==> src/rtl/block_a_mc.sv <==
// block_a_mc: NUM_CH tagged-input lane FIFOs drained round-robin into one registered
// valid/ready output. Define BLOCK_A_MC_DROP_CNT_EN to add the saturating drop_cnt output.
module block_a_mc #(
    parameter int DATA_WIDTH = 8,
    parameter int NUM_CH     = 2,
    parameter int DEPTH      = 4,
    localparam int CH_W      = $clog2(NUM_CH)
) (
    input  logic                  clk,
    input  logic                  rst,
    input  logic                  clk_en,
    input  logic [DATA_WIDTH-1:0] data_in,
    input  logic                  data_in_vld,
    input  logic [CH_W-1:0]       data_in_ch,
    output logic                  data_in_rdy,
    output logic [DATA_WIDTH-1:0] data_out,
    output logic [CH_W-1:0]       data_out_ch,
    output logic                  data_en,
    input  logic                  data_out_rdy,
    output logic [NUM_CH-1:0]     lane_ne,
    output logic [NUM_CH-1:0]     lane_full,
`ifdef BLOCK_A_MC_DROP_CNT_EN
    output logic                  ch_err,
    output logic [15:0]           drop_cnt
`else
    output logic                  ch_err
`endif
);
    localparam int AW = $clog2(DEPTH);
    localparam int PW = AW + 1;
    localparam logic [CH_W:0] CH_LIMIT = (CH_W+1)'(NUM_CH);

    logic [DATA_WIDTH-1:0] mem [NUM_CH][DEPTH];
    logic [PW-1:0]         wr_ptr [NUM_CH];
    logic [PW-1:0]         rd_ptr [NUM_CH];
    logic [PW-1:0]         wr_nxt [NUM_CH];
    logic [PW-1:0]         rd_nxt [NUM_CH];
    logic [NUM_CH-1:0]     ne_nxt;
    logic [NUM_CH-1:0]     full_nxt;
    logic [NUM_CH-1:0]     push_lane;
    logic [NUM_CH-1:0]     pop_lane;
    logic [CH_W-1:0]       last_grant;
    logic [CH_W-1:0]       grant;
    logic [DATA_WIDTH-1:0] head;
    logic                  grant_vld;
    logic                  ch_legal;
    logic                  full_sel;
    logic                  slot_free;
    logic                  pop;

    // Input side: illegal tags are always accepted so the producer never stalls on them
    always_comb begin
        ch_legal = ({1'b0, data_in_ch} < CH_LIMIT);
        full_sel = 1'b0;
        for (int i = 0; i < NUM_CH; i++)
            if (data_in_ch == CH_W'(i)) full_sel = lane_full[i];
        data_in_rdy = clk_en & (ch_legal ? ~full_sel : 1'b1);
        push_lane = '0;
        for (int i = 0; i < NUM_CH; i++)
            push_lane[i] = data_in_vld & data_in_rdy & (data_in_ch == CH_W'(i));
    end

    // Round-robin: lanes above last_grant first, then wrap to the low lanes
    always_comb begin
        slot_free = ~data_en | data_out_rdy;
        grant_vld = 1'b0;
        grant     = '0;
        head      = '0;
        for (int i = 0; i < NUM_CH; i++)
            if (!grant_vld && lane_ne[i] && (i > int'(last_grant))) begin
                grant_vld = 1'b1;
                grant     = CH_W'(i);
                head      = mem[i][rd_ptr[i][AW-1:0]];
            end
        for (int i = 0; i < NUM_CH; i++)
            if (!grant_vld && lane_ne[i] && (i <= int'(last_grant))) begin
                grant_vld = 1'b1;
                grant     = CH_W'(i);
                head      = mem[i][rd_ptr[i][AW-1:0]];
            end
        pop = clk_en & slot_free & grant_vld;
        pop_lane = '0;
        for (int i = 0; i < NUM_CH; i++)
            pop_lane[i] = pop & (grant == CH_W'(i));
    end

    // Flags come from next occupancy so push+pop on one lane leaves them consistent
    always_comb begin
        for (int i = 0; i < NUM_CH; i++) begin
            wr_nxt[i]   = wr_ptr[i] + PW'(push_lane[i]);
            rd_nxt[i]   = rd_ptr[i] + PW'(pop_lane[i]);
            ne_nxt[i]   = (wr_nxt[i] != rd_nxt[i]);
            full_nxt[i] = (wr_nxt[i][AW-1:0] == rd_nxt[i][AW-1:0]) &&
                          (wr_nxt[i][AW] != rd_nxt[i][AW]);
        end
    end

    always_ff @(posedge clk) begin
        for (int i = 0; i < NUM_CH; i++)
            if (push_lane[i]) mem[i][wr_ptr[i][AW-1:0]] <= data_in;
    end

    // Stage boundary: lane state and the registered output slot
    always_ff @(posedge clk or negedge rst) begin
        if (!rst) begin
            for (int i = 0; i < NUM_CH; i++) begin
                wr_ptr[i] <= '0;
                rd_ptr[i] <= '0;
            end
            lane_ne     <= '0;
            lane_full   <= '0;
            ch_err      <= 1'b0;
            last_grant  <= CH_W'(NUM_CH - 1);
            data_out    <= '0;
            data_out_ch <= '0;
            data_en     <= 1'b0;
        end else if (clk_en) begin
            for (int i = 0; i < NUM_CH; i++) begin
                wr_ptr[i] <= wr_nxt[i];
                rd_ptr[i] <= rd_nxt[i];
            end
            lane_ne   <= ne_nxt;
            lane_full <= full_nxt;
            if (data_in_vld && !ch_legal) ch_err <= 1'b1;
            if (slot_free) begin
                if (grant_vld) begin
                    data_out    <= head;
                    data_out_ch <= grant;
                    data_en     <= 1'b1;
                    last_grant  <= grant;
                end else begin
                    data_en <= 1'b0;
                end
            end
        end
    end

`ifdef BLOCK_A_MC_DROP_CNT_EN
    function automatic logic [15:0] sat_inc16(input logic [15:0] v);
        return (v == 16'hFFFF) ? v : v + 16'd1;
    endfunction

    always_ff @(posedge clk or negedge rst) begin
        if (!rst)
            drop_cnt <= '0;
        else if (clk_en && data_in_vld && ch_legal && full_sel)
            drop_cnt <= sat_inc16(drop_cnt);
    end
`endif

endmodule

==> config.mk <==
export PLATFORM = asap7
export DESIGN_NAME = block_a_mc
export DESIGN_NICKNAME = d
export VERILOG_FILES = /design/src/rtl/block_a_mc.sv
export SDC_FILE = /design/constraint.sdc
export NUM_CORES = 1
export LEC_CHECK = 0
export BUFFER_PORTS_ARGS = -buffer_cell BUFx2_ASAP7_75t_R
export CAP_MARGIN = 0
export CORE_ASPECT_RATIO = 0.6
export CORE_MARGIN = 1
export CORE_UTILIZATION = 55
export CORNER = TC
export CTS_CLUSTER_DIAMETER = 5
export CTS_CLUSTER_SIZE = 30
export DETAILED_ROUTE_END_ITERATION = 10
export PLACE_DENSITY = 0.81
export SETUP_SLACK_MARGIN = 50.0
export SLEW_MARGIN = 20
export SYNTH_ARGS = -nofsm -noshare
export SYNTH_HDL_FRONTEND = slang
export SYNTH_SLANG_ARGS = --single-unit
export TNS_END_PERCENT = 30
==> constraint.sdc <==
# times in ps, capacitances in fF
create_clock -name clk -period 325 [get_ports clk]
set_input_delay 48.75 -clock clk [delete_from_list [all_inputs] [get_ports clk]]
set_output_delay 48.75 -clock clk [all_outputs]
set_load 3 [all_outputs]
==> impl_metrics.env, run 1 <==
export IMPL_crit_path_end_kind="register"
export IMPL_ys_seq_area_share_pct=44.9
export IMPL_worst_pin_slew_ps=124
export IMPL_nets=560
export IMPL_num_rows=30
export IMPL_p_per_area_mw_per_mm2=25400
export IMPL_antenna_cells=0
export IMPL_cts_made_buffers=9
export IMPL_die_area_um2=166
export IMPL_drive_gt1_share_pct=31.4
export IMPL_clock_skew_ps=4.81
export IMPL_fin_crit_sh_pct=85.1
export IMPL_dp_hpwl_um=843
export IMPL_p_leak_nw=54.5
export IMPL_hold_violations=0
export IMPL_cts_tree="done"
export IMPL_power_total_mw=1.86
export IMPL_syn_instance_count=477
export IMPL_fp_coreArea_um2=113
export IMPL_status="finished, final reports clean"
export IMPL_clock_sinks=91
export IMPL_yosys_warnings=1
export IMPL_clk_path_buf_depth=2
export IMPL_hold_path_class="input port to register"
export IMPL_io_pins=30
export IMPL_grt_max_degree=28
export IMPL_drt_wirelength_per_cell_um=1.96
export IMPL_grt_pass1_vias=3966
export IMPL_use_m4_pct=2.87
export IMPL_yosys_top_cells_area="DFFHQNx1 29%, DFFASRHQNx1 16%, AO21x1 9.2%"
export IMPL_cts_max_level=3
export IMPL_num_vias=4376
export IMPL_hold_slack_ps=5.88
export IMPL_grt_overflow_total=0
export IMPL_setup_viol=0
export IMPL_fmax_mhz=3610
export IMPL_synth_largest_area_cell="DFFHQNx1"
export IMPL_worstPathArrival_ps=329
export IMPL_wl_m4_um=137
export IMPL_insertion_delay_ps=66
export IMPL_dieWidth_um=16.0
export IMPL_utilization_pct=64.7
export IMPL_start_util_pct=57.1
export IMPL_groute_usage_overall_pct=8.87
export IMPL_tns_ps=0
export IMPL_areaGrowthSynthToFinish_pct=13.4
export IMPL_max_cap_viol_count=0
export IMPL_syn_area_per_cell_um2=0.135
export IMPL_path_cells="BUFx3, AO211x2, OR3x1, XOR2x2, XOR2x1, AO22x2"
export IMPL_dr_pass1_iters=4
export IMPL_drt_iter0_drc=59
export IMPL_syn_cell_area_um2=64.4
export IMPL_peakVddDrop_mv=6.32
export IMPL_synth_seq_cells=91
export IMPL_grtUsagem3_pct=16.5
export IMPL_cp_max_fo=7
export IMPL_max_stage_delay_ps=74
export IMPL_multi_input_area_um2=30.9
export IMPL_regArea_um2=28.9
export IMPL_place_congestion=0.564
export IMPL_port_buffers=28
export IMPL_ant_nets=0
export IMPL_busiest_layer="M2"
export IMPL_cts_root_buffer="BUFx4"
export IMPL_required_ps=377
export IMPL_nFillCells=571
export IMPL_path_clk_slew_ps=30
export IMPL_slew_headroom_pct=61.4
export IMPL_critPathSlowestCell="DFFASRHQNx1"
export IMPL_critPathBufInv=1
export IMPL_critical_path_class="register to register"
export IMPL_wl_m3_um=560
export IMPL_slew_violations=0
export IMPL_crit_family="flip-flops"
export IMPL_wl_m2_um=488
export IMPL_yosysUniqueCellTypes=35
export IMPL_grt_pass1_wl_um=1930
export IMPL_use_m2_pct=22.5
export IMPL_drc=0
export IMPL_crit_path_start_kind="register"
export IMPL_die_h_um=10.4
export IMPL_rsz0062_at_grt="yes"
export IMPL_layout_min_cycle_time_ps=277
export IMPL_via_per_inst=7.16
export IMPL_wl_um=1200
export IMPL_yosysTopAreaCellShare_pct=29.0
==> kinds of logic after synthesis <==
logic type | synth area share (%)
compound gates | 24.7
xor+xnor | 4.53
buf+inv | 7.33
flops | 44.9
other cells | 0.136
simple gates | 18.5
==> per-stage QoR <==
stage	setup slack, ps	std cells	area [um^2]
floorplan	39.9	503	65.6
global placement	36.9	578	68.6
detailed placement	33.0	578	68.6
CTS	47.5	603	72.1
global route	42.6	611	73.0
finish	48.4	611	73.0
==> power breakdown <==
part | switching, mW | internal, mW | total (mW)
sequential | 0.127 | 0.618 | 0.744
clock | 0.128 | 0.0929 | 0.220
combinational | 0.401 | 0.492 | 0.893
==> sequential cells by signal, indices dropped and copies added, names as in the netlist <==
signal	cells
rd_ptr	6
last_grant	1
data_en	1
data_out	8
lane_full	2
lane_ne	2
mem	64
data_out_ch	1
wr_ptr	6
==> area by class of cell <==
type,count,area share [%]
clock buffers,10,1.86
tie cells,28,1.68
multi-input cells,303,42.2
clock inverters,6,1.72
well taps,60,2.40
flip-flops and latches,91,39.6
inverters,49,3.03
repair buffers,64,7.52
==> Yosys cell counts <==
cell	number
AO22x2	1
DFFHQNx1	64
AND3x1	7
AO221x1	11
INVx1	47
NAND3x1	1
BUFx2	27
OR3x2	1
XOR2x1	1
AOI22x1	2
INVx4	1
TIELOx1	1
XNOR2x1	1
OAI21x1	12
NAND2x1	45
TIEHIx1	1
XNOR2x2	11
OA211x2	17
AND4x1	11
BUFx6f	2
INVx2	1
OR2x2	9
OA21x2	35
AO211x2	1
NOR2x1	45
OR4x1	1
AND2x2	7
BUFx3	3
XOR2x2	5
AOI21x1	3
OR3x1	6
OA31x2	1
OAI22x1	1
AO21x1	68
DFFASRHQNx1	27
==> placed cells by master, fill, tap and decap left out, types with 2 or more instances in the layout <==
| cell type | count |
|---|---|
| BUFx4 | 9 |
| AND4x1 | 10 |
| NOR2x1 | 45 |
| BUFx3 | 32 |
| OR2x2 | 9 |
| DFFASRHQNx1 | 27 |
| AND3x1 | 7 |
| OA21x2 | 35 |
| TIEHIx1 | 27 |
| CKINVDCx5p33 | 2 |
| INVx3 | 2 |
| AOI21x1 | 3 |
| INVx1 | 46 |
| BUFx6f | 5 |
| AND2x2 | 7 |
| XNOR2x2 | 11 |
| OA211x2 | 17 |
| OR3x1 | 6 |
| NAND2x1 | 45 |
| AOI22x1 | 2 |
| XOR2x2 | 5 |
| AO21x1 | 68 |
| OAI21x1 | 12 |
| AO221x1 | 11 |
| BUFx2 | 27 |
| DFFHQNx1 | 64 |
| INVx2 | 2 |
==> final timing paths <==
check,start,to,slack [ps],cells past startpoint
max,lane_ne[0],lane_full[0],48,6
min,clk_en,lane_full[1],6,2
max reg2reg,lane_ne[0],lane_full[0],48,6
min reg2reg,data_out_ch,data_out_ch,56,1
max in group asynchronous,rst,last_grant,248,2
min in group asynchronous,rst,data_out[0],14,2
==> repair_timing <==
| action | CTS | global route |
|---|---|---|
| pin swaps | 4 | 6 |
| gates resized for setup | 2 | 4 |
| endpoints found under the setup margin | 12 | 23 |
| endpoints found under the hold margin | 11 | 0 |
| setup buffers | 8 | 8 |
| hold buffers | 1 | 0 |
==> routing by layer <==
metal,vias up,part of all wire (%)
M1,1693,-
M2,2383,41
M3,283,47
M4,17,11
M5,0,1.1
M6,0,0
M7,-,0
No activity file was read; power rests on OpenSTA's default activity.
==> run 2: changes to the inputs <==
- PLACE_DENSITY: 0.81 -> 0.75
- SLEW_MARGIN: 20 -> 30
==> run 2 against run 1 <==
Clock skew down 0.79 ps; critical endpoint unchanged; sequential cell count unchanged; cell count is 0.49% lower.
==> impl_metrics.env, run 2 (synthesis gave the netlist of run 1 again) <==
export IMPL_status="finished, final reports clean"
export IMPL_power_total_mw=1.85
export IMPL_drt_wirelength_per_cell_um=1.97
export IMPL_required_ps=376
export IMPL_cts_tree="done"
export IMPL_grt_overflow_total=0
export IMPL_path_clk_slew_ps=26
export IMPL_clock_skew_ps=4.02
export IMPL_tns_ps=0
export IMPL_slew_headroom_pct=60.6
export IMPL_antenna_cells=0
export IMPL_groute_usage_overall_pct=9.02
export IMPL_place_congestion=0.566
export IMPL_cp_max_fo=7
export IMPL_cts_root_buffer="BUFx4"
export IMPL_wl_um=1200
export IMPL_crit_path_start_kind="register"
export IMPL_crit_start="lane_ne[0]"
export IMPL_insertion_delay_ps=65
export IMPL_die_h_um=10.4
export IMPL_worstPathArrival_ps=327
export IMPL_p_leak_nw=54.2
export IMPL_fmax_mhz=3630
export IMPL_min_from="clk_en"
export IMPL_worst_pin_slew_ps=126
export IMPL_timing_final_ws_setup_ps=49.3
export IMPL_layout_min_cycle_time_ps=276
export IMPL_dr_pass1_iters=4
export IMPL_dp_hpwl_um=829
export IMPL_hold_path_class="input port to register"
export IMPL_nFillCells=552
export IMPL_crit_path_end_kind="register"
export IMPL_dieWidth_um=16.0
export IMPL_areaGrowthSynthToFinish_pct=11.8
export IMPL_rsz0062_at_grt="yes"
export IMPL_nets=557
export IMPL_grt_pass1_vias=3936
export IMPL_num_vias=4335
export IMPL_peakVddDrop_mv=6.37
export IMPL_ant_nets=0
export IMPL_max_cap_viol_count=0
export IMPL_utilization_pct=63.8
export IMPL_die_area_um2=166
export IMPL_io_pins=30
export IMPL_p_per_area_mw_per_mm2=25700
export IMPL_cts_max_level=3
export IMPL_largest_reg_flops=64
export IMPL_fp_coreArea_um2=113
export IMPL_fin_crit_sh_pct=84.8
export IMPL_drc=0
export IMPL_setup_viol=0
export IMPL_grt_max_degree=33
export IMPL_clock_sinks=91
export IMPL_num_rows=30
export IMPL_r2r_start="lane_ne[0]"
export IMPL_via_per_inst=7.13
export IMPL_start_util_pct=57.1
export IMPL_final_cell_mix="68 x AO21x1, 64 x DFFHQNx1, 47 x INVx1, 45 x NOR2x1, 45 x NAND2x1"
export IMPL_drive_gt1_share_pct=30.7
export IMPL_post_place_ws_ps=33.5
export IMPL_cts_made_buffers=9
export IMPL_drt_iter0_drc=90
export IMPL_clk_path_buf_depth=2
export IMPL_port_buffers=28
export IMPL_slew_violations=0
export IMPL_grt_pass1_wl_um=1930
export IMPL_critical_path_class="register to register"
export IMPL_hold_violations=0
export IMPL_final_common_cell="AO21x1"
run 2: changes by cell type in the layout (fill, tap and decap cells not counted), sizes merged:
cell / delta
CKINVDC: -3
BUF: +1
INV: -1
run 2: power breakdown:
part	leakage, nW	total (mW)	internal (mW)	switching [mW]
logic	31.7	0.872	0.478	0.394
registers	19.6	0.745	0.618	0.127
clock network	2.92	0.235	0.123	0.112
run 2: per-stage QoR:
step,cells,area (um^2),hold WS [ps]
4_1_cts,598,71.1,0.262
3_5_place_dp,576,68.4,58.1
3_3_place_gp,576,68.4,57.3
2_1_floorplan,503,65.6,22.1
6_report,608,72.0,8.58
5_1_grt,608,72.0,6.39
run 2: layer usage:
layer,track usage [%],wire (um),vias up
M4,3.34,134,16
M7,0,0,-
M5,1.52,14,0
M6,0,0,0
M1,-,-,1688
M3,16.0,531,263
M2,23.3,514,2368
run 2: area by class of cell:
cell class / instances / area (um^2) / share of cell area [%]
multi-input cells: 303 / 30.7 / 42.7
flip-flops and latches: 91 / 28.9 / 40.1
repair buffers: 61 / 5.04 / 7.00
well taps: 60 / 1.75 / 2.43
inverters: 49 / 2.20 / 3.06
clock buffers: 14 / 2.01 / 2.79
tie cells: 28 / 1.22 / 1.70
clock inverters: 2 / 0.175 / 0.243
run 2: path summary, 6_finish.rpt:
kind,end,slack [ps],depth (start not counted)
max,lane_full[0],49,6
min,lane_full[1],9,2
max reg2reg,lane_full[0],49,6
min in group asynchronous,rd_ptr[4],15,2
min reg2reg,data_out_ch,57,1
max in group asynchronous,last_grant,245,2
run 2: repair_timing:
item                       CTS  global route
setup buffers                6             9
resized for setup            0             2
hold endpoints to repair     0             4
hold buffers                 0             1
pin swaps                    0             6
setup endpoints to repair    8            12
run 2: worst max-delay path: stages, from the launching register on:
cell and delay (ps):
DFFASRHQNx1 74, BUFx3 31, AO211x2 33, OR3x1 36, XOR2x2 43, XOR2x1 23, AO22x2 21
==> run 3: changes to the inputs <==
- ABC_AREA: unset -> 1
- clock period: 325 -> 290 ps (I/O delays scaled with it)
==> run 3 against run 2 <==
Sequential power up 7.2%; non-clock buffer count up 7; critical endpoint is now lane_ne[0]; total power up 12%; synthesized area up 5.2%; synthesized cell count up 5.5%; utilization up 0.56 points; largest power group unchanged; sequential share of layout area down 2.5 points; via count up 6.3%.
==> impl_metrics.env, run 3 <==
export IMPL_grt_overflow_total=0
export IMPL_required_ps=341
export IMPL_syn_area_per_cell_um2=0.135
export IMPL_nets=596
export IMPL_critical_path_class="register to register"
export IMPL_setup_viol=0
export IMPL_hold_violations=0
export IMPL_hold_depth=2
export IMPL_place_congestion=0.587
export IMPL_yosys_warnings=1
export IMPL_tns_ps=0
export IMPL_cp_max_fo=4
export IMPL_drive_gt1_share_pct=31.0
export IMPL_fin_crit_sh_pct=93.8
export IMPL_start_util_pct=56.8
export IMPL_num_vias=4608
export IMPL_ys_seq_area_share_pct=42.7
export IMPL_worst_pin_slew_ps=113
export IMPL_use_m4_pct=2.46
export IMPL_insertion_delay_ps=66
export IMPL_p_leak_nw=59.8
export IMPL_yosysMostFrequentCell="NAND2x1"
export IMPL_antenna_cells=0
export IMPL_hold_path_class="input port to register"
export IMPL_port_buffers=28
export IMPL_yosys_top_cells_area="DFFHQNx1 28%, DFFASRHQNx1 15%, OA21x2 9.8%"
export IMPL_syn_cell_area_um2=67.8
export IMPL_use_m2_pct=24.4
export IMPL_slew_violations=0
export IMPL_cts_made_buffers=9
export IMPL_status="finished, final reports clean"
export IMPL_drc=0
export IMPL_yosysTopAreaCellShare_pct=27.5
export IMPL_via_per_inst=7.10
export IMPL_num_rows=31
export IMPL_nFillCells=635
export IMPL_async_reset_ff_share_pct=29.7
export IMPL_cts_tree="done"
export IMPL_largest_reg_flops=64
export IMPL_dp_hpwl_um=897
export IMPL_holdPathEnd="mem[0][8]"
export IMPL_grtUsagem3_pct=18.5
export IMPL_final_cell_mix="70 x NAND2x1, 68 x AO21x1, 65 x OA21x2, 64 x DFFHQNx1, 57 x INVx1"
export IMPL_crit_path_end_kind="register"
export IMPL_path_clk_slew_ps=28
export IMPL_synthFlopType="DFFHQNx1"
export IMPL_clock_skew_ps=5.12
export IMPL_min_from="data_in[0]"
export IMPL_synth_largest_area_cell="DFFHQNx1"
export IMPL_worstPathArrival_ps=323
export IMPL_die_area_um2=173
export IMPL_rr_worst_depth=8
export IMPL_slew_headroom_pct=64.8
export IMPL_wl_um=1330
export IMPL_max_cap_viol_count=0
export IMPL_groute_usage_overall_pct=9.74
export IMPL_r2r_start="lane_full[0]"
export IMPL_final_common_cell="NAND2x1"
export IMPL_rsz0062_at_grt="yes"
export IMPL_yosysUniqueCellTypes=28
export IMPL_synth_seq_cells=91
export IMPL_r2r_slack_ps=18
export IMPL_p_per_area_mw_per_mm2=27000
export IMPL_grt_max_degree=34
export IMPL_multi_input_area_um2=33.8
export IMPL_peakVddDrop_mv=7.02
export IMPL_clk_path_buf_depth=2
export IMPL_io_pins=30
export IMPL_fmax_mhz=3680
export IMPL_crit_path_start_kind="register"
export IMPL_syn_instance_count=503
export IMPL_dieWidth_um=16.3
export IMPL_drt_iter0_drc=108
export IMPL_busiest_layer="M2"
export IMPL_cts_root_buffer="BUFx4"
export IMPL_synth_common_cells="71 x NAND2x1, 68 x AO21x1, 65 x OA21x2"
export IMPL_regArea_um2=28.9
export IMPL_cts_max_level=3
export IMPL_areaGrowthSynthToFinish_pct=13.4
export IMPL_dr_pass1_iters=6
export IMPL_grt_pass1_wl_um=2110
export IMPL_layout_min_cycle_time_ps=272
export IMPL_timing_rr_end="lane_ne[0]"
export IMPL_drt_wirelength_per_cell_um=2.05
export IMPL_fp_coreArea_um2=119
export IMPL_grt_pass1_vias=4294
export IMPL_ant_nets=0
export IMPL_hold_slack_ps=8.42
export IMPL_clock_sinks=91
export IMPL_die_h_um=10.6
## run 3: cell families after synthesis
logic type / count (synthesis) / synth area share, %
AO/OA/AOI/OAI: 181 / 27.2
XOR/XNOR: 12 / 2.84
buffers and inverters: 89 / 7.98
flip-flops: 91 / 42.7
other: 2 / 0.129
AND/OR/NAND/NOR: 128 / 19.2
## run 3: through the flow
step	instance area [um^2]	setup WS [ps]	utilization (%)	power, mW	cells
global placement	72.2	17.3	60.5	1.79	612
finish	76.8	18.1	64.4	2.08	649
floorplan	69.0	11.3	-	1.67	529
detailed placement	72.2	12.2	60.5	1.80	612
CTS	75.9	18.7	63.6	2.06	643
global route	76.8	8.31	64.4	2.14	649
## run 3: how the worst max path moves through the flow
stage                     slack [ps]          to  cells after the start          from
after CTS                         19  lane_ne[0]                      8  lane_full[0]
after global placement            17  mem[0][35]                      7    data_in_ch
after global routing               8  lane_ne[0]                      9  lane_full[0]
after detailed placement          12  lane_ne[0]                     10    data_in_ch
after floorplan                   11  lane_ne[0]                      9  lane_full[0]
final                             18  lane_ne[0]                      8  lane_full[0]
## run 3: layer usage
layer | wire length, um | vias to the layer above
M1 | - | 1764
M2 | 536 | 2549
M3 | 624 | 263
M4 | 141 | 32
M5 | 29 | 0
M6 | 0 | 0
M7 | 0 | -
## run 3: critical path, cell delays in order, from the launching register on
cell and delay [ps]:
DFFASRHQNx1 70, OAI21x1 25, BUFx3 26, NOR3x2 16
NAND3x1 36, NAND2x1 26, NAND3x1 26, AOI21x1 16
OAI21x1 14
## run 3: power breakdown
| group | total [mW] | internal [mW] | switching, mW | leakage, nW |
|---|---|---|---|---|
| registers | 0.799 | 0.677 | 0.122 | 19.3 |
| clock network | 0.254 | 0.121 | 0.133 | 2.69 |
| logic | 1.02 | 0.503 | 0.520 | 37.9 |
## run 3: layout make-up
cell class              instances  share of cell area [%]
tie cells                      28                    1.59
repair buffers                 68                    8.05
well taps                      62                    2.35
multi-input cells             322                    44.0
clock inverters                 3                   0.399
inverters                      62                    3.68
flip-flops and latches         91                    37.6
clock buffers                  13                    2.28
## run 3: timing repair
item	in CTS	in global routing
endpoints found under the setup margin	78	80
hold buffers	3	1
pin swaps	7	12
resized for setup	7	3
hold endpoints to repair	13	1
cloned	3	0
setup buffers	9	5
